$ cat src/rtl/mem_if_pkg.sv
// -----------------------------------------------------------------------------
// mem_if_pkg
//   Shared definitions for the MAR/MDR memory interface:
//     - default data/address widths
//     - access state encoding (IDLE, RD_WAIT, WR_WAIT, DONE)
//     - helper that tells whether a state accepts new register loads/requests
// -----------------------------------------------------------------------------
package mem_if_pkg;

    localparam int DEFAULT_DATA_WIDTH = 32;
    localparam int DEFAULT_ADDR_WIDTH = 9;

    typedef enum logic [1:0] {
        IDLE    = 2'd0,
        RD_WAIT = 2'd1,
        WR_WAIT = 2'd2,
        DONE    = 2'd3
    } state_t;

    // IDLE and DONE are the only states in which MAR/MDR may be loaded
    // from the bus and a new access may start.
    function automatic logic is_accepting(input state_t s);
        return (s == IDLE) || (s == DONE);
    endfunction

endpackage

$ cat src/rtl/register_n.sv
// -----------------------------------------------------------------------------
// register_n
//   Generic WIDTH-bit register with asynchronous active-high clear and a
//   synchronous load enable. Used for both MAR and MDR.
// Ports
//   clock  in   1      clock, rising edge
//   clear  in   1      asynchronous clear to zero, active-high
//   en     in   1      load d on the next rising edge
//   d      in   WIDTH  data input
//   q      out  WIDTH  register contents
// -----------------------------------------------------------------------------
module register_n #(
    parameter int WIDTH = 32
) (
    input  logic             clock,
    input  logic             clear,
    input  logic             en,
    input  logic [WIDTH-1:0] d,
    output logic [WIDTH-1:0] q
);

    // NOTE: clocked state is always written with non-blocking (<=) so every
    // register samples its inputs as they were before the edge.
    always_ff @(posedge clock or posedge clear) begin
        if (clear) begin
            q <= '0;
        end else if (en) begin
            q <= d;
        end
    end

endmodule

$ cat src/rtl/mem_data_if.sv
// -----------------------------------------------------------------------------
// mem_data_if
//   Parametrised MAR/MDR pair between the internal bus and memory, with a
//   request/acknowledge handshake of variable latency. The control unit
//   strobes rd_req or wr_req and waits for the one-cycle done pulse.
//   MAR and MDR are locked while an access is in flight.
//
// Configuration
//   MEM_TIMEOUT_EN  when defined, an access waiting TIMEOUT_CYCLES cycles
//                   without mem_ack aborts to IDLE and sets the sticky err
//                   flag. When undefined, waits are unbounded and err is 0.
//
// Ports
//   clock      in   1           clock, all state on rising edge
//   clear      in   1           asynchronous active-high reset
//   BusMuxOut  in   DATA_WIDTH  internal bus value
//   MARin      in   1           load MAR from BusMuxOut[ADDR_WIDTH-1:0]
//   MDRin      in   1           load MDR from BusMuxOut
//   rd_req     in   1           start memory read (1-cycle strobe)
//   wr_req     in   1           start memory write of MDR (1-cycle strobe)
//   MDRout     out  DATA_WIDTH  MDR contents
//   mem_addr   out  ADDR_WIDTH  MAR contents
//   mem_wdata  out  DATA_WIDTH  MDR contents
//   mem_rd     out  1           read request, held until mem_ack
//   mem_wr     out  1           write request, held until mem_ack
//   mem_rdata  in   DATA_WIDTH  read data, valid with mem_ack during a read
//   mem_ack    in   1           memory acknowledge
//   busy       out  1           access in flight
//   done       out  1           one-cycle pulse when an access completes
//   err        out  1           sticky timeout flag
// -----------------------------------------------------------------------------
module mem_data_if
    import mem_if_pkg::*;
#(
    parameter int DATA_WIDTH     = DEFAULT_DATA_WIDTH,
    parameter int ADDR_WIDTH     = DEFAULT_ADDR_WIDTH,
    parameter int TIMEOUT_CYCLES = 15
) (
    input  logic                  clock,
    input  logic                  clear,
    input  logic [DATA_WIDTH-1:0] BusMuxOut,
    input  logic                  MARin,
    input  logic                  MDRin,
    input  logic                  rd_req,
    input  logic                  wr_req,
    output logic [DATA_WIDTH-1:0] MDRout,
    output logic [ADDR_WIDTH-1:0] mem_addr,
    output logic [DATA_WIDTH-1:0] mem_wdata,
    output logic                  mem_rd,
    output logic                  mem_wr,
    input  logic [DATA_WIDTH-1:0] mem_rdata,
    input  logic                  mem_ack,
    output logic                  busy,
    output logic                  done,
    output logic                  err
);

    if (TIMEOUT_CYCLES < 1) begin : g_bad_cfg
        $error("mem_data_if: TIMEOUT_CYCLES must be at least 1");
    end

    state_t state;
    state_t state_next;

    logic accepting;
    logic req_taken;
    logic waiting;
    logic rd_complete;
    logic timeout;

    logic                  mar_en;
    logic                  mdr_en;
    logic [DATA_WIDTH-1:0] mdr_d;

    assign accepting   = is_accepting(state);
    assign req_taken   = accepting && (rd_req || wr_req);
    assign waiting     = (state == RD_WAIT) || (state == WR_WAIT);
    assign rd_complete = (state == RD_WAIT) && mem_ack;

    // -------------------------------------------------------------------------
    // Access FSM
    // -------------------------------------------------------------------------
    always_ff @(posedge clock or posedge clear) begin
        if (clear) begin
            state <= IDLE;
        end else begin
            state <= state_next;
        end
    end

    // NOTE: state_next gets a default before the case so no path leaves it
    // unassigned, which would otherwise infer a latch.
    always_comb begin
        state_next = state;
        case (state)
            IDLE, DONE: begin
                // Read wins when both strobes arrive together.
                if (rd_req) begin
                    state_next = RD_WAIT;
                end else if (wr_req) begin
                    state_next = WR_WAIT;
                end else begin
                    state_next = IDLE;
                end
            end
            RD_WAIT, WR_WAIT: begin
                // An ack in the terminal cycle takes priority over timeout.
                if (mem_ack) begin
                    state_next = DONE;
                end else if (timeout) begin
                    state_next = IDLE;
                end
            end
            default: state_next = IDLE;
        endcase
    end

    // Outputs decode the registered state, so clear drops them immediately.
    assign mem_rd = (state == RD_WAIT);
    assign mem_wr = (state == WR_WAIT);
    assign busy   = waiting;
    assign done   = (state == DONE);

    // -------------------------------------------------------------------------
    // Optional timeout
    // -------------------------------------------------------------------------
`ifdef MEM_TIMEOUT_EN
    localparam int CNT_W = $clog2(TIMEOUT_CYCLES + 1);

    logic [CNT_W-1:0] wait_cnt;
    logic             err_q;

    // The counter holds the number of ack-less wait cycles already elapsed,
    // so the abort fires during the TIMEOUT_CYCLES-th such cycle.
    assign timeout = waiting && !mem_ack
                     && (wait_cnt == CNT_W'(TIMEOUT_CYCLES - 1));

    always_ff @(posedge clock or posedge clear) begin
        if (clear) begin
            wait_cnt <= '0;
            err_q    <= 1'b0;
        end else begin
            if (req_taken) begin
                wait_cnt <= '0;
                err_q    <= 1'b0;
            end else if (timeout) begin
                err_q    <= 1'b1;
            end else if (waiting && !mem_ack) begin
                wait_cnt <= wait_cnt + 1'b1;
            end
        end
    end

    assign err = err_q;
`else
    assign timeout = 1'b0;
    assign err     = 1'b0;
`endif

    // -------------------------------------------------------------------------
    // MAR / MDR
    // -------------------------------------------------------------------------
    // Bus loads are honoured only in IDLE/DONE; an MDRin in the same cycle as
    // rd_req loads the bus value first and the read overwrites it on ack.
    assign mar_en = accepting && MARin;
    assign mdr_en = rd_complete || (accepting && MDRin);
    assign mdr_d  = rd_complete ? mem_rdata : BusMuxOut;

    register_n #(.WIDTH(ADDR_WIDTH)) u_mar (
        .clock (clock),
        .clear (clear),
        .en    (mar_en),
        .d     (BusMuxOut[ADDR_WIDTH-1:0]),
        .q     (mem_addr)
    );

    register_n #(.WIDTH(DATA_WIDTH)) u_mdr (
        .clock (clock),
        .clear (clear),
        .en    (mdr_en),
        .d     (mdr_d),
        .q     (MDRout)
    );

    assign mem_wdata = MDRout;

endmodule

$ cat config.mk
export PLATFORM = asap7
export DESIGN_NAME = mem_data_if
export DESIGN_NICKNAME = d
export VERILOG_FILES = /design/src/rtl/mem_if_pkg.sv /design/src/rtl/register_n.sv /design/src/rtl/mem_data_if.sv
export SDC_FILE = /design/constraint.sdc
export NUM_CORES = 1
export LEC_CHECK = 0
export ABC_CLOCK_PERIOD_IN_PS = 460
export BUFFER_PORTS_ARGS = -buffer_cell BUFx2_ASAP7_75t_R
export CAP_MARGIN = 20
export CORE_MARGIN = 1
export CORE_UTILIZATION = 53
export CORNER = BC
export CTS_CLUSTER_DIAMETER = 30
export DETAILED_ROUTE_END_ITERATION = 8
export PLACE_DENSITY = 0.95
export SLEW_MARGIN = 15
export SYNTH_ARGS = -nofsm -noshare
export SYNTH_HDL_FRONTEND = slang
export SYNTH_HIERARCHICAL = 1
export SYNTH_MINIMUM_KEEP_SIZE = 0
export SYNTH_SLANG_ARGS = --single-unit
$ cat constraint.sdc
# times in ps, capacitances in fF
create_clock -name clock -period 460 [get_ports clock]
set_clock_uncertainty 10 [all_clocks]
set_input_delay 23 -clock clock [delete_from_list [all_inputs] [get_ports clock]]
set_output_delay 23 -clock clock [all_outputs]
set_load 1 [all_outputs]
# == After elaboration in Yosys (flattened, before gate mapping) ==
# Index checks and enable logic that the tools add are counted.
# word_totals
output_inout_bits,78
wordCells,21
in_bits,71
regBits,43
# op_classes
eq_ne,4
reduce_logical,9
n_mux,5
# op_table
cell,count
two-way mux 32 bit,1
two-way mux 2 bit,3
equality test 2 bit (second input constant),2
case mux 2 bit (2 select lines),1
OR reduction 2 bit,2
logical AND 1 bit,3
logical OR 1 bit,3
equality test 2 x 1 -> 1 bit (second input constant),1
logical NOT 2 bit,1
inequality test 2 bit (second input constant),1

# == Depth between registers and ports, before layout ==
# Gate-level depths: netlist of the first run.
# logic_depth
word_depth,4
depth_mapped,8
mapped_depth_nobuf,6

# == Hierarchy ==
# Netlist of the first run, hierarchy kept.
# by_module_without_submodules
mod,cells_each,instances,seq_area_each_um2,area_each_um2
register_n (u_mdr),169,1,12.131,22.395
mem_data_if,140,1,0.758,13.282
register_n (u_mar),49,1,3.412,6.401

# == Worst setup path after synthesis of the first run ==
# No wires, ideal clock.
# synth_path
kind,flip-flop to flip-flop
startpoint,register state[1]
endpoint,register u_mdr.q[10]
t_required_ps,435.3
t_arrival_ps,184.9
synth_period_minus_slack_ps,209.6
setup_ps,14.7
n_path_buf,3
setup_slack_ps,250.4
stages_incl_launch_ff,9
path_cell_list,DFFASRHQNx1 BUFx2 AND2x2 AO21x1 AO21x1 BUFx12f BUFx12f NAND2x1 OA21x2
# synth_via
elab_chain_len,4
elab_cells_between_ends,8
classes_between,eq/ne: 2; mux: 1; reduce/logical: 5
# synth_rtl
item,line,rtl
"start, declared",mem_data_if.sv:62,state_t state;
"start signal, assigned",mem_data_if.sv:87,state <= state_next;
equality test 2 bit / logical NOT 2 bit (equally long branches),mem_if_pkg.sv:23,return (s == IDLE) || (s == DONE);
logical OR 1 bit,mem_if_pkg.sv:23,
logical AND 1 bit,mem_data_if.sv:166,assign mdr_en = rd_complete || (accepting && MDRin);
logical OR 1 bit *,mem_data_if.sv:166,
net mdr_en,mem_data_if.sv:72,logic mdr_en;
"end signal, assigned",register_n.sv:26,q <= '0;
"end signal, assigned",register_n.sv:28,q <= d;
"end, declared",register_n.sv:19,output logic [WIDTH-1:0] q
# The timed path passes the listed nets; every way through them passes the cells marked *.
# A chain may end at the register's enable or synchronous reset.

# == Worst setup path in the final report of the first run ==
# Same ends and word-level chain as after synthesis.

==> results of run 1 <==
timing repair:
| action | CTS | global route |
|---|---|---|
| hold buffers | 14 | 0 |
| setup buffers | 0 | 0 |
| hold endpoints to repair | 22 | 0 |
synth_stat cells:
library cell  instances
INVx1                86
DFFASRHQNx1          43
OA21x2               42
BUFx2                40
NAND2x1              40
AND4x1               32
AO21x2               30
AO21x1                8
BUFx3                 6
BUFx6f                6
AND2x2                4
BUFx12f               4
TIEHIx1               3
AND3x1                2
INVx2                 2
NOR2x1                2
BUFx4f                1
INVx3                 1
INVx5                 1
NAND2x2               1
OA22x2                1
OR3x2                 1
TIELOx1               1
XOR2x2                1
kinds of logic after synthesis:
| group | after synthesis |
|---|---|
| other | 4 |
| buffers and inverters | 147 |
| and+or+nand+nor | 82 |
| DFF | 43 |
| AOI/OAI and AO/OA | 81 |
| xor gates and xnor gates | 1 |
layout by cell type (no fill, tap or decap), drive strengths merged:
master and count:
AND2 4, AND3 2, AND4 32, AO21 38, BUF 170, DFFASRHQN 43, INV 90, NAND2 41
NOR2 2, OA21 42, OA22 1, OR3 1, TIEHI 43, TIELO 1, XOR2 1
power groups by stage:
| stage | registers, W | logic (W) | clock network (W) |
|---|---|---|---|
| after floorplan | 0.000284 | 0.000554 | 0 |
| after global placement | 0.000295 | 0.000609 | 0 |
| after detailed placement | 0.000297 | 0.000619 | 0 |
| after CTS | 0.000291 | 0.000623 | 0.0000802 |
| after global routing | 0.000295 | 0.000650 | 0.0000837 |
| final | 0.000291 | 0.000622 | 0.0000793 |
final cells by class:
type | instances | area (µm²)
Fill cell | 422 | 23.7
Sequential cell | 43 | 16.3
Multi-Input combinational cell | 164 | 16.1
Timing Repair Buffer | 162 | 11.8
Inverter | 90 | 4.05
Tie cell | 44 | 1.92
Tap cell | 64 | 1.87
Clock buffer | 8 | 0.744
routing by layer:
| layer | wire (µm) | track usage [%] | vias up | share of wire [%] |
|---|---|---|---|---|
| M1 | - | - | 1331 | - |
| M2 | 308 | 18.8 | 1670 | 32 |
| M3 | 473 | 20.8 | 275 | 49 |
| M4 | 90 | 2.98 | 103 | 9.3 |
| M5 | 94 | 5.69 | 0 | 9.7 |
| M6 | 0 | 0 | 0 | 0 |
| M7 | 0 | 0 | - | 0 |
flip-flops by register name, summed over array words and instances (netlist names):
register / flops
u_mar/q: 9
state: 2
u_mdr/q: 32
through the flow:
stage	total power, W	hold WS (ps)	area (µm²)
global route	0.00103	2.91	52.8
floorplan	0.000838	-0.111	43.8
CTS	0.000995	2.60	52.8
global placement	0.000904	16.3	51.0
detailed placement	0.000915	17.7	51.0
finish	0.000992	4.34	52.8
worst min-delay path by stage:
| stage | start | endpoint | cells after the start |
|---|---|---|---|
| 4_1_cts | BusMuxOut[0] | u_mar/q[0] | 5 |
| 3_3_place_gp | clear | state[1] | 2 |
| 3_5_place_dp | clear | state[1] | 2 |
| 5_1_grt | BusMuxOut[0] | u_mar/q[0] | 5 |
| 2_1_floorplan | clear | state[0] | 1 |
| 6_report | BusMuxOut[0] | u_mar/q[0] | 5 |
worst max-delay path, delay by kind of cell (launching register included):
| kind | cells | cell delay, ps |
|---|---|---|
| and+or+nand+nor | 2 | 61 |
| DFF | 1 | 79 |
| AOI/OAI and AO/OA | 3 | 116 |
==> impl_results.md, run 1 <==
- Worst skew pair latency: 39 ps
- FF-to-FF setup slack: 167 ps
- Die Width: 10.9 µm
- Max stage delay on crit path: 81 ps
- Fin. Hold Viols: 0
- R2r startpoint: state[1]
- IO Port Bufs: 147
- Max-slew headroom: 36.1%
- First-pass GRT wire length: 1540 µm
- Seq/Total Area, Yosys: 38.7%
- Final Cycle Share: 63.8%
- Measured slew at the worst slew-check pin: 204 ps
- H-Tree Depth: 2
- XOR/XNOR share of the synthesized area: 0.381%
- YS warnings: 34
- Outcome: complete, no violations
- Syn avg cell area: 0.118 µm²
- Initial Utilization: 55.0%
- Fin util: 69.0%
- Clk buf depth: 2
- Final std cells w/o fill: 575
- Startpoint types: register
- Hold WC Path Type: in -> reg
- Core Footprint: 76.5 µm²
- Critical Path Source: state[1]
- Diodes inserted: 0
- Placed Cells: 553
- PwrDens: 18800 nW/µm²
- Number of global-route vias before repair: 3353
- Worst Setup End Kind: register
- Grt total ovfl: 0
- Clock-pin slew on the worst setup and hold paths: 28 ps
- Pin count of the biggest net entering global routing: 65
- Final HPWL DP: 737 µm
- Post-synth cell types: 24
- Critical-path cell list: AND2x2, AO21x1, AO21x2, NAND2x1, OA21x2
- Synthesized cell area: 42.1 µm²
- Layout cell share with drive strength beyond 1: 49.9%
- Reg-to-Reg End: u_mdr/q[10]
- Area leader, netlist: DFFASRHQNx1
- TritonCTS clock tree: done
- #FFs+latches synth: 43
- Sw Share: 38.3%
- I/O pin cnt: 149
- Sequential share of power: 29.3%
- Area grow syn2layout: 25.5%
- Site row count: 32
- Final max-slew violation count: 0
- Worst path required time: 477 ps
- Final Setup Violations: 0
- Root buffer cell: BUFx2
- Leak: 26.2 nW
- Placement Setup Slack: 177 ps
- Nets: 581
- Sw power: 0.000380 W
- Post-synth top area share: 38.7%
- Die area: 119 µm²
- RSZ-0062 raised after global routing: false
- Adder-cell area share of the yosys netlist: 0%
- GRT Util Overall: 9.88%
- Largest family of logic cells by synthesized area: buffers and inverters
- Kind of critical path: reg -> reg
- Clock Sinks: 43
- DR pass1 iterations: 3
- Drt total wl: 967 µm
- Crit path arrival time: 310 ps
- Combinational power share: 62.7%
- Post-route ant nets: 0
- Vias/cell: 5.88
- Int Pwr: 0.000613 W
- Die Y: 10.9 µm
- Max-cap violations: 0
- Clock group share of total power: 8.0%
- Worst Path Max Fanout: 64
- Largest cells by area after synthesis: DFFASRHQNx1 (39%), OA21x2 (10%), INVx1 (8.9%)
- WL per Instance: 1.68 µm
- Slowest-stage cell, CP: AO21x2
- Compound-Gate Fraction of Synth Area: 19.5%
- Setup tns final: 0 ps
- Worst vdd ir: 4530 µV
- Max Freq: 3410 MHz
- 1st-iter DRT viols: 53
- R2R cell count: 5
- Gp weighted congestion: 0.526
- Post-cts gate resize count: 0
- Simple-gate share of the synthesized area: 18.3%
- Tmin final: 293 ps
- Post-Syn Instances: 358
- DRC Markers: 0
- TritonCTS buffer count: 5
- Critical path destination: u_mdr/q[10]
- Vias: 3379
- Fin worst setup slack: 167 ps
Note: power is estimated with default switching activity, not from simulation.
==> run 2, diff against run 1 <==
- ABC_CLOCK_PERIOD_IN_PS: 460 -> 240
- CORE_UTILIZATION: 53 -> 44
- PLACE_DENSITY: 0.95 -> 0.85
- clock period: 460 -> 240 ps (I/O delays scaled with it)
==> run 2 against run 1 <==
- global-route usage decreased by 1.0 points
- critical path type unchanged
- sequential power grew 86%
- largest power group unchanged
- clock power rose by 51%
- cell count is 8.9% higher
- largest cell class unchanged
- critical endpoint is now u_mdr/q[14]
==> impl_results.md, run 2 (synthesized netlist as in run 1, its figures left out) <==
- Slowest-stage cell, CP: DFFASRHQNx1
- Grt total ovfl: 0 (unchanged)
- 1st-iter DRT viols: 53 (unchanged)
- Critical Path Source: state[1]
- Measured slew at the worst slew-check pin: 87.8 ps (-117 ps)
- Kind of critical path: reg -> reg
- Startpoint types: register
- Post-CTS Setup Bufs: 0 (unchanged)
- Gp weighted congestion: 0.535 (+1.8%)
- Final HPWL DP: 758 µm (+2.9%)
- R2r startpoint: state[1]
- Final Cycle Share: 89.0% (+25 points)
- TritonCTS clock tree: done
- Worst path required time: 257 ps (-220 ps)
- Pin count of the biggest net entering global routing: 43 (-34%)
- Fin. Hold Viols: 0 (unchanged)
- Number of flip-flops in the largest register: 32 (unchanged)
- Placed cell area: 52.1 µm² (+2.1%)
- CTS Hold Buffers Added: 51 (+37)
- Critical-path cell list: AND2x2, AO21x1, AO21x2, BUFx6f, NAND2x1, OA21x2
- Die Width: 11.8 µm (+8.0%)
- Vias: 3541 (+4.8%)
- Final max-slew violation count: 0 (unchanged)
- Total length of routed M3 wires: 482 µm (+1.9%)
- Worst skew pair latency: 38 ps (about the same)
- Pwr Total: 0.00190 W (+92%)
- Fin worst setup slack: 26.4 ps (-140 ps)
- I/O pin cnt: 149 (unchanged)
- H-Tree Depth: 2 (unchanged)
- Hold_sp: mem_rdata[10]
- Die area: 139 µm² (+17%)
- Clk buf depth: 2 (unchanged)
- DR pass1 iterations: 4 (+1)
- Drt total wl: 1010 µm (+4.1%)
- Worst Setup End Kind: register
- Final Setup Violations: 0 (unchanged)
- WL per Instance: 1.61 µm (-4.3%)
- Leak: 28.3 nW (+8.1%)
- Max stage delay on crit path: 59 ps (-22 ps)
- Area grow syn2layout: 33.9%
- M4 WL: 97 µm (+7.8%)
- Largest registers: u_mdr/q (32), u_mar/q (9), state (2)
- Nets: 627 (+7.9%)
- Clock Sinks: 43 (unchanged)
- Largest Register: u_mdr/q
- Layout cell share with drive strength beyond 1: 54.0% (+4.1 points)
- IO Port Bufs: 147 (unchanged)
- Die Y: 11.8 µm (+8.0%)
- DRC Markers: 0 (unchanged)
- RSZ-0062 raised after global routing: false
- Worst vdd ir: 7690 µV (+70%)
- Number of global-route vias before repair: 3585 (+6.9%)
- Commonest non-fill, non-tap cell in the layout: BUFx2
- Setup tns final: 0 ps (unchanged)
- First-pass GRT wire length: 1590 µm (+3.2%)
- Site row count: 35 (+9.4%)
- Hold slack: 3.20 ps (-1.14 ps)
- Max-slew headroom: 72.5% (+36 points)
- Outcome: complete, no violations
- Max-cap violations: 0 (unchanged)
- Clock-pin slew on the worst setup and hold paths: 28 ps (about the same)
- Core Footprint: 91.9 µm² (+20%)
- PwrDens: 33800 nW/µm² (+80%)
- Post-route ant nets: 0 (unchanged)
- Vias/cell: 5.66 (-3.7%)
- Tmin final: 214 ps (-79.7 ps)
- Worst Path Max Fanout: 42 (-34%)
- Hold WC Path Type: in -> reg
- M2 Wirelength: 324 µm (+5.2%)
- Root buffer cell: BUFx2
- Most frequent cells in the layout: BUFx2 (204), INVx1 (86), DFFASRHQNx1 (43), TIEHIx1 (43), OA21x2 (42)
- Diodes inserted: 0 (unchanged)
- TritonCTS buffer count: 5 (unchanged)
- Placement Setup Slack: 33.2 ps (-143 ps)
- Initial Utilization: 45.8% (-9.2 points)
- Post-cts gate resize count: 0 (unchanged)
- Fillers: 505 (+20%)
- GRT Util Overall: 8.83% (-1.0 points)
- Max Freq: 4680 MHz (+37%)
- Post-route cell area: 56.3 µm² (+6.7%)
- Crit path arrival time: 230 ps (-79 ps)
[run 2: where the power goes]
group          internal (W)  switching (W)  leakage, nW
Sequential         0.000494      0.0000468         5.26
Combinational      0.000638       0.000605         22.7
Clock             0.0000360      0.0000837        0.310
Total               0.00117       0.000736         28.3
[run 2: final cells by class]
type,instances,area (µm²),share of cell area [%]
timing repair buffer,208,15.4,27.4
clock inverter,1,0.0729,0.129
sequential,43,16.3,28.9
tie,44,1.92,3.42
inverter,90,4.05,7.19
multi-input combinational,164,16.1,28.5
clock buffer,6,0.437,0.776
tap,70,2.04,3.62
[run 2: metal layers]
metal | vias up | part of all wire (%) | GRT usage, %
M7 | - | 0 | 0
M6 | 0 | 0 | 0
M5 | 0 | 10 | 4.84
M4 | 105 | 9.6 | 3.30
M3 | 234 | 48 | 18.3
M2 | 1780 | 32 | 16.9
M1 | 1422 | - | -
[run 2: path summary, 6_finish.rpt]
| check | end | slack, ps | cells past startpoint |
|---|---|---|---|
| max | u_mdr/q[14] | 26 | 6 |
| min | u_mdr/q[10] | 3 | 6 |
| max reg2reg | u_mdr/q[14] | 26 | 6 |
| min reg2reg | u_mar/q[8] | 39 | 2 |
| max in group asynchronous | u_mdr/q[13] | 175 | 6 |
| min in group asynchronous | state[0] | 7 | 6 |
[run 2: worst max-delay path, delay by kind of cell (launching register included)]
kind | cells | cell delay [ps]
flip-flops | 1 | 59
AND/OR/NAND/NOR | 2 | 43
AO/OA/AOI/OAI | 3 | 52
buffers and inverters | 1 | 21
[run 2: metrics by stage]
step / utilization (%) / instances
after floorplan: - / 398
after global placement: 56.7 / 568
after detailed placement: 56.7 / 568
after CTS: 61.3 / 626
after global routing: 61.3 / 626
final: 61.3 / 626
==> run 3, diff against run 2 <==
- HOLD_SLACK_MARGIN: default -> 10.0
==> run 3 against run 2 <==
- die area unchanged
- flip-flop and latch count is the same
- sequential power barely moved
- via count grew 11%
==> impl_results.md, run 3 (synthesized netlist as in run 1, its figures left out) <==
- Max-cap violations: 0 (unchanged)
- Clock Sinks: 43 (unchanged)
- Site row count: 35 (unchanged)
- Largest Register: u_mdr/q
- Sw Share: 38.5% (-0.11 points)
- Gp weighted congestion: 0.535 (unchanged)
- Max-slew headroom: 71.9% (-0.69 points)
- Pin count of the biggest net entering global routing: 43 (unchanged)
- Vias/cell: 5.68 (+0.43%)
- Final max-slew violation count: 0 (unchanged)
- GRT Util Overall: 9.90% (+1.1 points)
- Worst path required time: 257 ps (about the same)
- Largest registers: u_mdr/q (32), u_mar/q (9), state (2)
- Combinational power share: 66.4% (+1.1 points)
- Kind of critical path: reg -> reg
- R2r startpoint: state[1]
- Die area: 139 µm² (unchanged)
- Worst Path Max Fanout: 32 (-24%)
- Max Freq: 4420 MHz (-5.6%)
- Commonest non-fill, non-tap cell in the layout: BUFx2
- TritonCTS clock tree: done
- Final HPWL DP: 758 µm (unchanged)
- Area grow syn2layout: 45.3%
- Hold WC Path Type: in -> reg
- Tmin final: 226 ps (+12.7 ps)
- DR pass1 iterations: 4 (unchanged)
- Fin. Hold Viols: 0 (unchanged)
- Critical Path Source: state[1]
- I/O pin cnt: 149 (unchanged)
- Grt total ovfl: 0 (unchanged)
- H-Tree Depth: 2 (unchanged)
- Int Pwr: 0.00121 W (+3.5%)
- Diodes inserted: 0 (unchanged)
- Fillers: 451 (-11%)
- Die Y: 11.8 µm (unchanged)
- Leak: 31.1 nW (+10%)
- Crit path arrival time: 243 ps (+13 ps)
- FF-to-FF setup slack: 14 ps (-13 ps)
- Clock-pin slew on the worst setup and hold paths: 27 ps (-2 ps)
- Outcome: complete, no violations
- TritonCTS buffer count: 5 (unchanged)
- 1st-iter DRT viols: 53 (unchanged)
- Initial Utilization: 45.8% (unchanged)
- Pwr Total: 0.00197 W (+3.3%)
- IO Port Bufs: 147 (unchanged)
- Number of flip-flops in the largest register: 32 (unchanged)
- Most frequent cells in the layout: BUFx2 (270), INVx1 (86), DFFASRHQNx1 (43), TIEHIx1 (43), OA21x2 (42)
- Clk buf depth: 2 (unchanged)
- Nets: 693 (+11%)
- First-pass GRT wire length: 1780 µm (+12%)
- Root buffer cell: BUFx2
- Layout cell share with drive strength beyond 1: 58.8% (+4.9 points)
- R2R cell count: 7 (+1)
- Final Setup Violations: 0 (unchanged)
- Vias: 3931 (+11%)
- Reg-to-Reg End: u_mdr/q[14]
- Worst Setup End Kind: register
- Number of global-route vias before repair: 4000 (+12%)
- PwrDens: 32200 nW/µm² (-4.8%)
- RSZ-0062 raised after global routing: false
- Startpoint types: register
- WL per Instance: 1.63 µm (+1.2%)
- Clock group share of total power: 6.1% (-0.2 points)
- DRC Markers: 0 (unchanged)
- Sw power: 0.000758 W (+3.1%)
- Die Width: 11.8 µm (unchanged)
- Setup tns final: 0 ps (unchanged)
- Final Cycle Share: 94.3% (+5.3 points)
- Worst vdd ir: 7570 µV (-1.5%)
- Sequential share of power: 27.5% (-0.9 points)
- Worst skew pair latency: 38 ps (about the same)
- Post-route ant nets: 0 (unchanged)
- Measured slew at the worst slew-check pin: 90.0 ps (+2.20 ps)
- Critical path destination: u_mdr/q[14]
- Core Footprint: 91.9 µm² (unchanged)
- Drt total wl: 1130 µm (+12%)
## run 3: worst min-delay path by stage
| stage | startpoint | end | slack [ps] | cells after the start |
|---|---|---|---|---|
| 5_1_grt | rd_req | state[0] | 11 | 5 |
| 2_1_floorplan | clear | state[0] | -11 | 1 |
| 6_report | MARin | u_mar/q[2] | 13 | 6 |
| 3_5_place_dp | clear | state[0] | 6 | 2 |
| 4_1_cts | MARin | u_mar/q[6] | 12 | 6 |
| 3_3_place_gp | clear | state[0] | 5 | 2 |
## run 3: critical path, cell delays in order, from the launching register on
cell and delay, ps:
DFFASRHQNx1 59, INVx2 18, OR3x2 49, AO21x2 27, BUFx2 13, INVx1 6, NAND2x1 7, OA21x2 18
## run 3: per-layer routing
layer | wire [µm] | global-route usage [%] | up-vias | share of wire (%)
M1 | - | - | 1554 | -
M2 | 341 | 18.0 | 1985 | 30
M3 | 578 | 22.2 | 281 | 51
M4 | 108 | 3.30 | 111 | 9.6
M5 | 97 | 4.60 | 0 | 8.6
M6 | 0 | 0 | 0 | 0
M7 | 0 | 0 | - | 0
## run 3: repair_timing
item / in CTS / in global routing
hold buffers: 117 / 0
resized for setup: 0 / 0
endpoints found under the hold margin: 86 / 0
setup buffers: 0 / 0
setup endpoints to repair: 0 / 0
## run 3: through the flow
stage / instance area (µm²) / utilization, % / worst slack (ps) / hold WS [ps] / instances
3_3_place_gp: 52.1 / 56.7 / 38.2 / 4.86 / 568
3_5_place_dp: 52.1 / 56.7 / 33.2 / 5.65 / 568
6_report: 61.1 / 66.6 / 13.6 / 12.6 / 692
2_1_floorplan: 43.8 / - / 30.4 / -11.1 / 398
5_1_grt: 61.1 / 66.6 / 7.39 / 11.1 / 692
4_1_cts: 61.1 / 66.6 / 18.0 / 11.7 / 692
## run 3: layout make-up
type                    count  area, µm²  area share [%]
clock buffers               6      0.437           0.715
clock inverters             1     0.0729           0.119
inverters                  90       4.05            6.63
multi-input cells         164       16.1            26.3
flip-flops and latches     43       16.3            26.7
well taps                  70       2.04            3.34
tie cells                  44       1.92            3.15
repair buffers            274       20.2            33.1
## run 3: power groups by stage
stage          registers [W]  logic [W]  clock network [W]
2_1_floorplan       0.000544    0.00106                  0
3_3_place_gp        0.000549    0.00121                  0
3_5_place_dp        0.000552    0.00122                  0
4_1_cts             0.000542    0.00130           0.000121
5_1_grt             0.000548    0.00137           0.000128
6_report            0.000542    0.00131           0.000120
